$ cat config.mk
export PLATFORM = ihp-sg13g2
export DESIGN_NAME = led_pattern_gen_flat
export DESIGN_NICKNAME = d
export VERILOG_FILES = /design/src/rtl/led_pattern_gen_if.sv /design/src/rtl/led_pattern_gen.sv /design/src/flat_wrapper.sv
export SDC_FILE = /design/constraint.sdc
export NUM_CORES = 1
export LEC_CHECK = 0
export BUFFER_PORTS_ARGS = -buffer_cell sg13g2_buf_2
export CORE_MARGIN = 20
export CORE_UTILIZATION = 49
export CTS_CLUSTER_DIAMETER = 40
export DETAILED_ROUTE_END_ITERATION = 6
export PLACE_DENSITY_LB_ADDON = 0.1
export SLEW_MARGIN = 30
export SYNTH_ARGS = -nofsm -noshare
export SYNTH_HDL_FRONTEND = slang
export SYNTH_SLANG_ARGS = --single-unit
$ cat constraint.sdc
create_clock -name FAB_CLK -period 1.6 [get_ports FAB_CLK]
set_input_delay 0.16 -clock FAB_CLK [delete_from_list [all_inputs] [get_ports FAB_CLK]]
set_output_delay 0.16 -clock FAB_CLK [all_outputs]
set_load 0.1 [all_outputs]
$ cat src/rtl/led_pattern_gen_if.sv
// led_pattern_gen_if: write-only config port plus LED/TICK outputs of led_pattern_gen.
interface led_pattern_gen_if #(
  parameter int unsigned NUM_LEDS = 4,
  parameter int unsigned ADDR_W   = 3
) ();
  localparam int unsigned WDATA_W = 10;

  logic                CFG_WE;
  logic [ADDR_W-1:0]   CFG_ADDR;
  logic [WDATA_W-1:0]  CFG_WDATA;
  logic [NUM_LEDS-1:0] LED;
  logic                TICK;

  modport master (
    output CFG_WE, CFG_ADDR, CFG_WDATA,
    input  LED, TICK
  );

  modport slave (
    input  CFG_WE, CFG_ADDR, CFG_WDATA,
    output LED, TICK
  );
endinterface

$ cat src/rtl/led_pattern_gen.sv
// led_pattern_gen: per-channel off/on/blink/PWM LED driver with a shared tick prescaler.
// Optional chase overlay on the global ctrl register is compiled in by LED_PATTERN_CHASE_EN.
module led_pattern_gen #(
  parameter int unsigned NUM_LEDS     = 4,
  parameter int unsigned PRESCALE_DIV = 50000,
  parameter int unsigned PRESCALE_W   = 24,
  parameter int unsigned RESET_PARAM  = 250,
  parameter int unsigned ADDR_W       = 3
) (
  input logic              FAB_CLK,
  input logic              FAB_RESET,
  input logic              FAB_LOCK,
  led_pattern_gen_if.slave bus
);
  localparam int unsigned PARAM_W = 8;
  localparam int unsigned PHASE_W = 8;

  localparam logic [1:0] MODE_OFF   = 2'b00;
  localparam logic [1:0] MODE_ON    = 2'b01;
  localparam logic [1:0] MODE_BLINK = 2'b10;
  localparam logic [1:0] MODE_PWM   = 2'b11;

  localparam logic [PRESCALE_W-1:0] PRESC_LAST = PRESCALE_W'(PRESCALE_DIV - 1);

  logic [PRESCALE_W-1:0] presc_q, presc_d;
  logic [PHASE_W-1:0]    phase_q, phase_d;
  logic [1:0]            mode_q  [NUM_LEDS];
  logic [1:0]            mode_d  [NUM_LEDS];
  logic [PARAM_W-1:0]    param_q [NUM_LEDS];
  logic [PARAM_W-1:0]    param_d [NUM_LEDS];
  logic [PARAM_W-1:0]    cnt_q   [NUM_LEDS];
  logic [PARAM_W-1:0]    cnt_d   [NUM_LEDS];
  logic [NUM_LEDS-1:0]   state_q, state_d;
  logic [NUM_LEDS-1:0]   led_d;
  logic                  tick_d;
  logic                  tick_c;

  // Last counter value of a blink half-period; param 0 behaves like 1.
  function automatic logic [PARAM_W-1:0] blink_last(input logic [PARAM_W-1:0] p);
    return (p == '0) ? '0 : p - PARAM_W'(1);
  endfunction

  assign tick_c = FAB_LOCK && (presc_q == PRESC_LAST);

`ifdef LED_PATTERN_CHASE_EN
  localparam int unsigned POS_W = (NUM_LEDS > 1) ? $clog2(NUM_LEDS) : 1;

  logic               chase_on_q, chase_on_d;
  logic [PARAM_W-1:0] step_q, step_d;
  logic [PARAM_W-1:0] scnt_q, scnt_d;
  logic [POS_W-1:0]   pos_q, pos_d;
  logic               ctrl_we_c;

  assign ctrl_we_c = bus.CFG_WE && (bus.CFG_ADDR == ADDR_W'(NUM_LEDS));

  // Chase position advances every max(step,1) ticks; a ctrl write restarts it.
  always_comb begin
    chase_on_d = chase_on_q;
    step_d     = step_q;
    scnt_d     = scnt_q;
    pos_d      = pos_q;
    if (!FAB_LOCK) begin
      scnt_d = '0;
      pos_d  = '0;
    end else if (chase_on_q && tick_c) begin
      if (scnt_q == blink_last(step_q)) begin
        scnt_d = '0;
        pos_d  = (pos_q == POS_W'(NUM_LEDS - 1)) ? '0 : pos_q + POS_W'(1);
      end else begin
        scnt_d = scnt_q + PARAM_W'(1);
      end
    end
    if (ctrl_we_c) begin
      chase_on_d = bus.CFG_WDATA[0];
      step_d     = bus.CFG_WDATA[9:2];
      scnt_d     = '0;
      pos_d      = '0;
    end
  end

  // Chase state registers.
  always_ff @(posedge FAB_CLK) begin
    if (FAB_RESET) begin
      chase_on_q <= 1'b0;
      step_q     <= '0;
      scnt_q     <= '0;
      pos_q      <= '0;
    end else begin
      chase_on_q <= chase_on_d;
      step_q     <= step_d;
      scnt_q     <= scnt_d;
      pos_q      <= pos_d;
    end
  end
`endif

  // Prescaler, PWM phase, per-channel blink and config next-state plus LED decode.
  always_comb begin
    presc_d = presc_q;
    phase_d = phase_q;
    mode_d  = mode_q;
    param_d = param_q;
    cnt_d   = cnt_q;
    state_d = state_q;
    led_d   = '0;
    tick_d  = 1'b0;

    if (!FAB_LOCK) begin
      presc_d = '0;
      phase_d = '0;
      state_d = '0;
      for (int i = 0; i < NUM_LEDS; i++) cnt_d[i] = '0;
    end else begin
      tick_d  = tick_c;
      presc_d = tick_c ? '0 : presc_q + PRESCALE_W'(1);
      phase_d = phase_q + PHASE_W'(1);
      for (int i = 0; i < NUM_LEDS; i++) begin
        case (mode_q[i])
          MODE_OFF:   led_d[i] = 1'b0;
          MODE_ON:    led_d[i] = 1'b1;
          MODE_BLINK: led_d[i] = state_q[i];
          MODE_PWM:   led_d[i] = (phase_q < param_q[i]);
          default:    led_d[i] = 1'b0;
        endcase
        if (tick_c) begin
          if (cnt_q[i] == blink_last(param_q[i])) begin
            cnt_d[i]   = '0;
            state_d[i] = ~state_q[i];
          end else begin
            cnt_d[i] = cnt_q[i] + PARAM_W'(1);
          end
        end
      end
`ifdef LED_PATTERN_CHASE_EN
      if (chase_on_q) led_d = NUM_LEDS'(1) << pos_q;
`endif
    end

    // A channel write beats a concurrent tick on that channel.
    if (bus.CFG_WE) begin
      for (int i = 0; i < NUM_LEDS; i++) begin
        if (bus.CFG_ADDR == ADDR_W'(i)) begin
          mode_d[i]  = bus.CFG_WDATA[9:8];
          param_d[i] = bus.CFG_WDATA[7:0];
          cnt_d[i]   = '0;
          state_d[i] = 1'b0;
        end
      end
    end
  end

  // State and output registers; reset restores the all-blink legacy pattern.
  always_ff @(posedge FAB_CLK) begin
    if (FAB_RESET) begin
      presc_q  <= '0;
      phase_q  <= '0;
      state_q  <= '0;
      bus.LED  <= '0;
      bus.TICK <= 1'b0;
      for (int i = 0; i < NUM_LEDS; i++) begin
        mode_q[i]  <= MODE_BLINK;
        param_q[i] <= PARAM_W'(RESET_PARAM);
        cnt_q[i]   <= '0;
      end
    end else begin
      presc_q  <= presc_d;
      phase_q  <= phase_d;
      state_q  <= state_d;
      bus.LED  <= led_d;
      bus.TICK <= tick_d;
      for (int i = 0; i < NUM_LEDS; i++) begin
        mode_q[i]  <= mode_d[i];
        param_q[i] <= param_d[i];
        cnt_q[i]   <= cnt_d[i];
      end
    end
  end
endmodule
$ cat src/flat_wrapper.sv
// flat-port wrapper written by rule: the top's interface ports become plain ports
module led_pattern_gen_flat 
#(
  parameter int unsigned NUM_LEDS     = 4,
  parameter int unsigned PRESCALE_DIV = 50000,
  parameter int unsigned PRESCALE_W   = 24,
  parameter int unsigned RESET_PARAM  = 250,
  parameter int unsigned ADDR_W       = 3
)
  (FAB_CLK, FAB_RESET, FAB_LOCK, bus_CFG_WE, bus_CFG_ADDR, bus_CFG_WDATA, bus_LED, bus_TICK);
  led_pattern_gen_if #(.NUM_LEDS(NUM_LEDS), .ADDR_W(ADDR_W)) bus_i ();
  input logic FAB_CLK;
  input logic FAB_RESET;
  input logic FAB_LOCK;
  input wire logic [$bits(bus_i.CFG_WE)-1:0] bus_CFG_WE;
  input wire logic [$bits(bus_i.CFG_ADDR)-1:0] bus_CFG_ADDR;
  input wire logic [$bits(bus_i.CFG_WDATA)-1:0] bus_CFG_WDATA;
  output wire logic [$bits(bus_i.LED)-1:0] bus_LED;
  output wire logic [$bits(bus_i.TICK)-1:0] bus_TICK;
  assign bus_i.CFG_WE = bus_CFG_WE;
  assign bus_i.CFG_ADDR = bus_CFG_ADDR;
  assign bus_i.CFG_WDATA = bus_CFG_WDATA;
  assign bus_LED = bus_i.LED;
  assign bus_TICK = bus_i.TICK;
  led_pattern_gen #(.NUM_LEDS(NUM_LEDS), .PRESCALE_DIV(PRESCALE_DIV), .PRESCALE_W(PRESCALE_W), .RESET_PARAM(RESET_PARAM), .ADDR_W(ADDR_W)) u_core (.FAB_CLK(FAB_CLK), .FAB_RESET(FAB_RESET), .FAB_LOCK(FAB_LOCK), .bus(bus_i));
endmodule
Word-level counts from Yosys, hierarchy flattened --
Cells that the tools add are included.
Word-level totals: input bits 17, bits in writable memories 0, logic and storage cells 108, memories 0, bits in read-only memories 0, bits in latches 0, output and inout port bits 5, flip-flop bits (word level) 113
Cells by class: shifts and indexed selects 0, $lt $le $gt $ge 4, div/mod/pow operators 0, multipliers 0, bitwise gates (word level) 5, mux-type cells 36, eq/ne operators 20, add/sub/neg operators 10, reductions and logical operators 16
Operators with widths (number):
- 8-bit 2-to-1 mux | 16
- 32-bit 2-to-1 mux | 2
- 8-bit by 1-bit adder with 8-bit output, second input constant | 5
- 8-bit equality test | 4
- 8-bit zero test | 4
- 8-bit less-than comparator | 4
- 8-bit by 1-bit subtractor with 8-bit output, second input constant | 4
- 24-bit by 1-bit adder with 24-bit output, second input constant | 1
- 24-bit by 16-bit equality test with 1-bit output, second input constant | 1
- 2-bit equality test, second input constant | 8
- 1-bit case mux with 4 select lines | 4
- 1-bit 2-to-1 mux | 12
- 2-bit by 1-bit equality test with 1-bit output, second input constant | 4
- 2-bit zero test | 4
- 4-bit 2-to-1 mux | 2
- 2-bit AND reduction | 4
- 3-bit by 2-bit equality test with 1-bit output, second input constant | 2
- 1-bit NOT | 5
- 3-bit by 1-bit equality test with 1-bit output, second input constant | 1
- 3-bit zero test | 1
- 3-bit OR reduction | 1
- 2-bit OR reduction | 1
- 1-bit logical AND | 1

Depth between registers and ports, before layout --
Gate-level depths: netlist (run 1).
word-level depth 8, mapped depth 10

Worst setup path after synthesis (run 1) --
Ideal clock, no wire load.
path type register to register, start point register u_core.presc_q[0], end point register u_core.cnt_q[15] (netlist bit), arrival time 1.432 ns, buffers on the path 3, slack 0.042 ns, stages on the path, launching flop included 11, clock period less this slack 1.558 ns, cell sequence dfrbpq_1 and4_1 buf_8 and4_2 and3_1 buf_8 and4_1 buf_2 nand4_1 o21ai_1 a21oi_2
Between the ends: cells in the longest elaborated chain, start to end 6
RTL lines:
- start, declared | RTL line led_pattern_gen.sv:25 | logic [PRESCALE_W-1:0] presc_q, presc_d;
- start signal, assigned | RTL line led_pattern_gen.sv:166 | presc_q <= presc_d;
- 24-bit by 16-bit equality test with 1-bit output (*) | RTL line led_pattern_gen.sv:43 | assign tick_c = FAB_LOCK && (presc_q == PRESC_LAST);
- 1-bit logical AND (*) | RTL line led_pattern_gen.sv:43
- 8-bit 2-to-1 mux (*) | RTL line led_pattern_gen.sv:125 | if (tick_c) begin
- 32-bit 2-to-1 mux (*) | RTL line led_pattern_gen.sv:108 | if (!FAB_LOCK) begin
- 8-bit 2-to-1 mux | RTL line led_pattern_gen.sv:142 | if (bus.CFG_ADDR == ADDR_W'(i)) begin
- 32-bit 2-to-1 mux (*) | RTL line led_pattern_gen.sv:140 | if (bus.CFG_WE) begin
- end signal, assigned by index | RTL line led_pattern_gen.sv:174 | cnt_q[i] <= cnt_d[i];
- end, declared | RTL line led_pattern_gen.sv:31 | logic [PARAM_W-1:0] cnt_q [NUM_LEDS];
Every way passes the cells marked *; elsewhere a longest branch is shown, timed or not. A chain may end at the register's enable or synchronous reset.

Worst setup path after layout (run 1) --
start point register u_core.param_q[1] (netlist bit), end point register u_core.cnt_q[1] (netlist bit)
Between the ends: cells in the longest elaborated chain, start to end 8, elaborated cells between the ends (all ways) 9, those cells by class add/sub (1); eq/ne (1); mux (6); reduce/logical (1)
RTL lines:
- start, declared | RTL line led_pattern_gen.sv:29 | logic [PARAM_W-1:0] param_q [NUM_LEDS];
- start signal, assigned by index | RTL line led_pattern_gen.sv:162 | param_q[i] <= PARAM_W'(RESET_PARAM);
- start signal, assigned by index | RTL line led_pattern_gen.sv:173 | param_q[i] <= param_d[i];
- 8-bit by 1-bit subtractor with 8-bit output / 8-bit zero test (equally long branches) | RTL line led_pattern_gen.sv:40 | return (p == '0) ? '0 : p - PARAM_W'(1);
- 8-bit 2-to-1 mux (*) | RTL line led_pattern_gen.sv:40
- 8-bit equality test (*) | RTL line led_pattern_gen.sv:126 | if (cnt_q[i] == blink_last(param_q[i])) begin
- 8-bit 2-to-1 mux (*) | RTL line led_pattern_gen.sv:126
- 8-bit 2-to-1 mux (*) | RTL line led_pattern_gen.sv:125
- 32-bit 2-to-1 mux (*) | RTL line led_pattern_gen.sv:108
- 8-bit 2-to-1 mux | RTL line led_pattern_gen.sv:142
- 32-bit 2-to-1 mux (*) | RTL line led_pattern_gen.sv:140
Marks and branches as above.

==> impl_metrics.toml, run 1 <==
[run_status]
status = "finished with violations"
violations = "fanout limit"

[sta]
clock-skew-final_ns = 0.01744
fin_crit_ns = 1.546
drv_fanout = 1
period_share_pct = 96.62
tightest_slew_ns = 0.2877
finalHoldViolCount = 0
relSlewSlack_pct = 88.52
setup_tns_ns = 0
holdWs_ns = 0.08177
drv_slew = 0
setup_viol = 0
fmax_mhz = 646.9
rsz0062_at_grt = "true"

[synth]
synth_seq_cells = 113
seq_area_frac_synth_pct = 41.88
syn_area_um2 = 13220
yosysWarnings = 1
ys_types = 42
postSynthAreaPerCell_um2 = 15.41
ys.flop_type = "dfrbpq_1"
syn_inst = 858

[hold_path]
hold_end = "u_core.param_q[8]"
hp-class = "input pin to flop"
hp-start = "bus_CFG_ADDR[0]"
worstHoldPathCells = 3

[final_layout]
layout-drive-gt1-share_pct = 11.43
fin_cells = 1059
design_area_um2 = 15680
area_delta_synth_final_pct = 18.65
n_antenna_cell = 0
final_common_cell = "tiehi"
final_cell_mix = "tiehi, dfrbpq_1, nor2_1, buf_1, nand2_1"
fin_nets = 1063

[drt]
drcViolationCount = 0
drt_iter0_drc = 414
antenna_left = 0
route.metal4.wl_mm = 1.071
drtPass1Iterations = 5
num_vias = 6142
highest_layer = "Metal4"
routed_wl_mm = 23.73
wl_per_cell_um = 22.41
routed-wl-metal3_mm = 9.446
viasPerCell = 5.800
wl_metal2_mm = 13.21

[floorplan]
core_um2 = 25990
nWellTaps = 0
row_count = 42
die_h_um = 204.2
start_util_pct = 50.87
die-area_um2 = 41710
fp.dieW_um = 204.2
io-pin-count = 22

[worst_setup_path]
crit_path_end_kind = "flop"
critPathArrivalTime_ns = 1.79
crit_fanout = 8
cp-start-kind = "flop"
required_ns = 1.84
r2r.worst_path.cells = 7
reg2reg_setup_slack_ns = 0.05
crit_type = "flop to flop"
cpMaxStageDelayCell = "or4_1"
reg2reg_to = "u_core.cnt_q[1]"
path_cells = "or4_1 > nor4_2 > nor3_1 > o21ai_1 > a221oi_1 > a21o_2 > nor2_1"
max_stage_delay_ns = 0.29
r2r-start = "u_core.param_q[1]"

[placement]
detailed_place.area_um2 = 13920
dp.cells = 980
port_buffers = 21
place.gp.congestion = 0.4678
dpl.hpwl_mm = 17.85

[global_route]
grt_max_degree = 17
grt_pass1_vias = 5941
grt_pass1_wl_mm = 37.43
grt_antenna_before_repair = 0
track_usage_pct = 7.608
overflow = 0

[clocking]
clockBufferDepth = 3
cts_made_buffers = 49
cts_sinks = 113
ctsRootBufferMaster = "buf_8"
cts_tree = "done"
clk_latency_ns = 0.38
clkTransAtPathRegs_ns = 0.02
cts_htree_levels = 5

[pwr]
power.static_leakage_uw = 0.7329
ir_drop_mv = 9.038
p_per_area_nw_per_um2 = 520.8

[flow_run]
max_cap_violations = 0
-- stage by stage --
| step | setup WS [ns] | power [uW] | utilization, % |
|---|---|---|---|
| after floorplan | 0.04232 | 3987 | - |
| after global placement | -0.007568 | 4044 | 53.56 |
| after detailed placement | -0.1202 | 4049 | 53.56 |
| after CTS | 0.002269 | 8211 | 59.83 |
| after global routing | -0.04349 | 8408 | 60.35 |
| final | 0.05409 | 8168 | 60.35 |
-- metal layers --
metal | global-route usage, % | up-vias
Metal4 | 0.01056 | 0
Metal5 | 0 | -
Metal1 | - | 3244
Metal2 | 20.33 | 2700
Metal3 | 11.15 | 198
-- final cells by class --
type | instances | area (um2)
Clock buffer | 49 | 1504
Clock inverter | 15 | 81.65
Fill cell | 1363 | 10300
Inverter | 32 | 176.0
Multi-Input combinational cell | 629 | 6619
Sequential cell | 113 | 5538
Tie cell | 113 | 820.1
Timing Repair Buffer | 108 | 945.3
-- cells by family after synthesis --
kind of cell	after synthesis	share of synthesized area, %
simple gates	396	27.50
buf+inv	115	8.099
mux	25	3.446
compound gates	127	10.13
xor+xnor	81	8.895
other cells	1	0.05491
flops	113	41.88
-- worst max-delay path: cells and delay by family, from the launching register on --
kind             cells  cell delay (ns)
flip-flops           1             0.25
AND/OR/NAND/NOR      4             0.72
AO/OA/AOI/OAI        3             0.45
-- power by group --
part | internal (uW) | switching, uW
Sequential | 3770 | 23.9
Combinational | 90.2 | 147
Clock | 2990 | 1150
Total | 6850 | 1320
-- state kept, by name (all words and copies together) (netlist names) --
register / flops
u_core.bus.TICK: 1
u_core.mode_q: 8
u_core.bus.LED: 4
u_core.param_q: 32
u_core.cnt_q: 32
u_core.state_q: 4
u_core.presc_q: 24
u_core.phase_q: 8
-- cells in the mapped netlist, drive strengths merged, types with 9 or more instances --
| cell type | count | area, um2 |
|---|---|---|
| buf | 83 | 894.5 |
| or2 | 41 | 375.6 |
| nor2b | 28 | 257.6 |
| and2 | 11 | 99.79 |
| nand2 | 53 | 388.3 |
| nor2 | 112 | 860.0 |
| a21o | 13 | 165.1 |
| nand3 | 34 | 308.4 |
| nand2b | 26 | 235.9 |
| xor2 | 30 | 435.5 |
| xnor2 | 51 | 740.3 |
| o21ai | 47 | 426.4 |
| a22oi | 11 | 119.3 |
| dfrbpq | 113 | 5536 |
| and4 | 9 | 132.5 |
| inv | 32 | 176.0 |
| nor3 | 31 | 310.3 |
| mux2 | 25 | 455.4 |
| a21oi | 36 | 337.5 |
| nor4 | 13 | 206.8 |
| a221oi | 20 | 290.3 |
| nand4 | 17 | 185.1 |
-- worst max-delay path by stage --
stage | from | to | depth (start not counted)
after floorplan | u_core.presc_q[0] | u_core.cnt_q[15] | 10
after global placement | u_core.presc_q[3] | u_core.cnt_q[15] | 8
after detailed placement | u_core.presc_q[3] | u_core.cnt_q[15] | 8
after CTS | u_core.presc_q[1] | u_core.cnt_q[15] | 8
after global routing | u_core.presc_q[3] | u_core.cnt_q[18] | 9
final | u_core.param_q[1] | u_core.cnt_q[1] | 7
-- repair_timing --
item / CTS / global route
endpoints found under the setup margin: 24 / 37
setup buffers: 1 / 11
resized for setup: 3 / 8
hold endpoints to repair: 2 / 1
pin swaps: 3 / 20
hold buffers: 2 / 1
No activity file was read; power rests on OpenSTA's default activity.
==> run 2: changes to the inputs <==
--- a/config.mk
+++ b/config.mk
@@ -11,6 +11,7 @@
 export CTS_CLUSTER_DIAMETER = 40
 export DETAILED_ROUTE_END_ITERATION = 6
 export PLACE_DENSITY_LB_ADDON = 0.1
+export RECOVER_POWER = 50
 export SLEW_MARGIN = 30
 export SYNTH_ARGS = -nofsm -noshare
 export SYNTH_HDL_FRONTEND = slang
==> impl_metrics.toml, run 2 (same netlist as run 1, synthesis figures left out) <==
[run_status]
status = "finished with violations"
violations = "fanout limit"

[clocking]
clockBufferDepth = 3
cts_sinks = 113
cts_tree = "done"
clk_latency_ns = 0.38
cts_htree_levels = 5
clkTransAtPathRegs_ns = 0.02
cts_made_buffers = 49
ctsRootBufferMaster = "buf_8"

[pwr]
power.static_leakage_uw = 0.7324
p_seq_share_pct = 46.5
p_sw_share_pct = 16.17
combPwrFrac_pct = 2.9
clkPwrFrac_pct = 50.7
p_per_area_nw_per_um2 = 521.7
power_switching_uw = 1320
p_int_uw = 6846
ir_drop_mv = 9.100

[drt]
drt_iter0_drc = 411
antenna_left = 0
num_vias = 6115
drcViolationCount = 0
drtPass1Iterations = 5
viasPerCell = 5.774
routed_wl_mm = 23.73
wl_per_cell_um = 22.41

[worst_setup_path]
cp-start-kind = "flop"
reg2reg_to = "u_core.cnt_q[1]"
required_ns = 1.84
crit_path_end_kind = "flop"
crit_type = "flop to flop"
reg2reg_setup_slack_ns = 0.07
cp.depth = 7
path_cells = "or4_1 > nor4_2 > nor3_1 > o21ai_1 > a221oi_1 > a21o_2 > nor2_1"
cpMaxStageDelayCell = "or4_1"
crit_fanout = 8
r2r.worst_path.cells = 7
critPathArrivalTime_ns = 1.78
crit_family = "simple AND/OR/NAND/NOR gates"
r2r-start = "u_core.param_q[1]"
max_stage_delay_ns = 0.29
crit_buf_inv = 0

[sta]
finalHoldViolCount = 0
rsz0062_at_grt = "true"
drv_fanout = 1
tightest_slew_ns = 0.4277
holdWs_ns = 0.08333
fin_crit_ns = 1.533
clock-skew-final_ns = 0.01757
period_share_pct = 95.83
fmax_mhz = 652.2
setup_viol = 0
relSlewSlack_pct = 82.94
drv_slew = 0

[placement]
place.gp.congestion = 0.4678
dpl.hpwl_mm = 17.85
port_buffers = 21

[floorplan]
nWellTaps = 0
die_h_um = 204.2
start_util_pct = 50.87
fp.dieW_um = 204.2
die-area_um2 = 41710
row_count = 42
io-pin-count = 22
core_um2 = 25990

[final_layout]
final_common_cell = "tiehi"
n_antenna_cell = 0
fillers = 1370
fin_nets = 1063
utilization_pct = 60.24
area_delta_synth_final_pct = 18.43
reg_top3 = "u_core.cnt_q (32), u_core.param_q (32), u_core.presc_q (24)"
final_cell_mix = "tiehi, dfrbpq_1, nor2_1, buf_1, nand2_1"
layout-drive-gt1-share_pct = 10.67
ff_latch_area_um2 = 5538
multi_input_area_um2 = 6619

[global_route]
overflow = 0
grt_max_degree = 17
grt_pass1_vias = 5941
track_usage_pct = 7.608
grt_antenna_before_repair = 0
grt_pass1_wl_mm = 37.43

[flow_run]
max_cap_violations = 0

[hold_path]
hp-class = "input pin to flop"
worstHoldPathCells = 3
hold_end = "u_core.param_q[8]"
hp-start = "bus_CFG_ADDR[0]"
run 2: timing repair:
item / CTS / global route
resized for setup: 3 / 8
setup buffers: 1 / 11
endpoints found under the hold margin: 2 / 1
hold buffers: 2 / 1
pin swaps: 3 / 20
setup endpoints to repair: 24 / 37
run 2: stage by stage:
| stage | area (um2) | setup slack (ns) | setup TNS [ns] | power [uW] | instances |
|---|---|---|---|---|---|
| 3_5_place_dp | 13920 | -0.1202 | -0.2974 | 4049 | 980 |
| 6_report | 15650 | 0.06668 | 0 | 8167 | 1059 |
| 3_3_place_gp | 13920 | -0.007568 | -0.007568 | 4044 | 980 |
| 2_1_floorplan | 14030 | 0.04232 | 0 | 3987 | 970 |
| 5_1_grt | 15650 | -0.04349 | -0.3624 | 8406 | 1059 |
| 4_1_cts | 15550 | 0.002269 | 0 | 8211 | 1047 |
run 2: layout make-up:
| class | instances | area share [%] |
|---|---|---|
| sequential | 113 | 35.37 |
| tie | 113 | 5.239 |
| multi-input combinational | 629 | 42.28 |
| clock inverter | 15 | 0.5216 |
| clock buffer | 49 | 9.608 |
| timing repair buffer | 108 | 5.853 |
| inverter | 32 | 1.124 |
run 2: routing by layer:
metal | wire length, um | GRT usage (%)
Metal2 | 13300 | 20.33
Metal3 | 9362 | 11.15
Metal4 | 1067 | 0.01056
Metal5 | 0 | 0
run 2: power by group through the flow:
stage | clock [uW] | combinational (uW) | sequential, uW
2_1_floorplan | 0 | 178 | 3810
3_3_place_gp | 0 | 224 | 3820
3_5_place_dp | 0 | 227 | 3820
4_1_cts | 4190 | 232 | 3790
5_1_grt | 4350 | 263 | 3800
6_report | 4140 | 235 | 3790
run 2: worst max path at each step:
stage	startpoint	to	slack (ns)
detailed placement	u_core.presc_q[3]	u_core.cnt_q[15]	-0.12
finish	u_core.param_q[1]	u_core.cnt_q[1]	0.07
CTS	u_core.presc_q[1]	u_core.cnt_q[15]	0.002
global placement	u_core.presc_q[3]	u_core.cnt_q[15]	-0.008
floorplan	u_core.presc_q[0]	u_core.cnt_q[15]	0.04
global route	u_core.presc_q[3]	u_core.cnt_q[18]	-0.04
run 2: worst register-to-register path, stage by stage, from the launching register on:
cell and delay, ns:
dfrbpq_1 0.25, or4_1 0.29, nor4_2 0.25, nor3_1 0.10, o21ai_1 0.12, a221oi_1 0.12, a21o_2 0.21, nor2_1 0.08
==> run 3: changes to the inputs <==
--- a/config.mk
+++ b/config.mk
@@ -6,6 +6,7 @@
 export NUM_CORES = 1
 export LEC_CHECK = 0
 export BUFFER_PORTS_ARGS = -buffer_cell sg13g2_buf_2
+export CORE_ASPECT_RATIO = 1.4
 export CORE_MARGIN = 20
 export CORE_UTILIZATION = 49
 export CTS_CLUSTER_DIAMETER = 40
==> impl_metrics.toml, run 3 (same netlist as run 1, synthesis figures left out) <==
[worst_setup_path]
crit_path_end_kind = "flop"
cp-start-kind = "flop"
reg2reg_setup_slack_ns = 0.07
crit_fanout = 8
required_ns = 1.85
reg2reg_to = "u_core.cnt_q[21]"
r2r-start = "u_core.presc_q[1]"
critPathArrivalTime_ns = 1.77
r2r.worst_path.cells = 8
crit_type = "flop to flop"

[clocking]
cts_sinks = 113
clockBufferDepth = 3
cts_made_buffers = 49
cts_tree = "done"
ctsRootBufferMaster = "buf_8"
clk_latency_ns = 0.37
clkTransAtPathRegs_ns = 0.03
cts_htree_levels = 5

[pwr]
power_switching_uw = 1362
p_per_area_nw_per_um2 = 522.7
p_seq_share_pct = 46.2
p_int_uw = 6845
power.static_leakage_uw = 0.7361
combPwrFrac_pct = 2.9
ir_drop_mv = 5.876
p_sw_share_pct = 16.60
clkPwrFrac_pct = 50.9

[sta]
fin_crit_ns = 1.527
drv_slew = 0
setup_tns_ns = 0
rsz0062_at_grt = "true"
tightest_slew_ns = 0.4231
fmax_mhz = 654.9
finalHoldViolCount = 0
period_share_pct = 95.43
clock-skew-final_ns = 0.01201
relSlewSlack_pct = 83.12
setup_viol = 0
drv_fanout = 1

[final_layout]
n_antenna_cell = 0
design_area_um2 = 15700
layout-drive-gt1-share_pct = 11.61
final_common_cell = "tiehi"
area_delta_synth_final_pct = 18.79
reg_top3 = "u_core.cnt_q (32), u_core.param_q (32), u_core.presc_q (24)"
fin_nets = 1063
fillers = 1393
final_cell_mix = "tiehi, dfrbpq_1, nor2_1, buf_1"

[global_route]
overflow = 0
grt_pass1_wl_mm = 39.02
grt_pass1_vias = 6017
track_usage_pct = 8.099
grt_antenna_before_repair = 0
grt_max_degree = 17

[placement]
dpl.hpwl_mm = 18.61
port_buffers = 21
place.gp.congestion = 0.4733
detailed_place.area_um2 = 13920

[floorplan]
start_util_pct = 50.59
io-pin-count = 22
die-area_um2 = 41900
row_count = 50
fp.dieW_um = 178.8
nWellTaps = 0
core_um2 = 26130
die_h_um = 234.3

[drt]
viasPerCell = 5.982
wl_per_cell_um = 23.53
antenna_left = 0
drcViolationCount = 0
drtPass1Iterations = 5
num_vias = 6335
routed_wl_mm = 24.92
drt_iter0_drc = 440

[hold_path]
hp-class = "input pin to flop"
hold_end = "u_core.param_q[8]"
hp-start = "bus_CFG_WDATA[0]"
worstHoldPathCells = 3

[run_status]
status = "finished with violations"
violations = "fanout limit"

[flow_run]
max_cap_violations = 0
## run 3: cell types whose count changed in the layout (fill, tap and decap cells not counted), sizes merged
| cell | delta |
|---|---|
| dlygate4sd3 | -1 |
| buf | +1 |
## run 3: worst max-delay path: stages, from the launching register on
cell      delay (ns)
dfrbpq_2        0.20
and4_1          0.16
and4_2          0.20
and3_1          0.15
buf_4           0.15
and4_1          0.22
nand3_1         0.12
xnor2_1         0.10
nor2b_2         0.12
## run 3: metrics by stage
step	utilization, %	setup WS [ns]	std cells	hold WS, ns	total power (uW)
floorplan	-	0.04232	970	0.2658	3987
global placement	53.28	0.04502	979	0.3218	4045
detailed placement	53.28	0.003358	979	0.3226	4050
CTS	59.42	0.004077	1044	0.01555	8242
global route	60.10	-0.02176	1059	0.01473	8447
finish	60.10	0.07305	1059	0.02690	8208
## run 3: power groups by stage
stage                     Clock (uW)  Sequential [uW]  Combinational (uW)
after floorplan                    0             3810                 178
after global placement             0             3820                 225
after detailed placement           0             3820                 229
after CTS                       4220             3790                 232
after global routing            4390             3800                 264
final                           4170             3790                 238
## run 3: repair_timing
action,CTS,global route
setup endpoints to repair,3,38
setup buffers,0,14
hold endpoints to repair,1,1
gates resized for setup,1,17
hold buffers,1,1
pin swaps,0,26
## run 3: worst max path at each step
stage,startpoint,end,slack [ns]
after global routing,u_core.presc_q[2],u_core.cnt_q[9],-0.02
after CTS,u_core.presc_q[20],u_core.cnt_q[31],0.004
after global placement,u_core.presc_q[2],u_core.presc_q[23],0.05
after detailed placement,u_core.presc_q[20],u_core.cnt_q[6],0.003
final,u_core.presc_q[1],u_core.cnt_q[21],0.07
after floorplan,u_core.presc_q[0],u_core.cnt_q[15],0.04
## run 3: area by class of cell
cell class,instances,area [um2],area share (%)
clock buffers,49,1504,9.579
clock inverters,15,81.65,0.5200
inverters,32,176.0,1.121
multi-input cells,629,6662,42.43
flip-flops and latches,113,5547,35.32
tie cells,113,820.1,5.223
repair buffers,108,910.8,5.801
## run 3: layer usage
layer,global-route usage (%),vias to the layer above,wire length (um)
Metal1,-,3249,-
Metal2,22.74,2798,14090
Metal3,10.57,288,9004
Metal4,0.4373,0,1824
Metal5,0,-,0
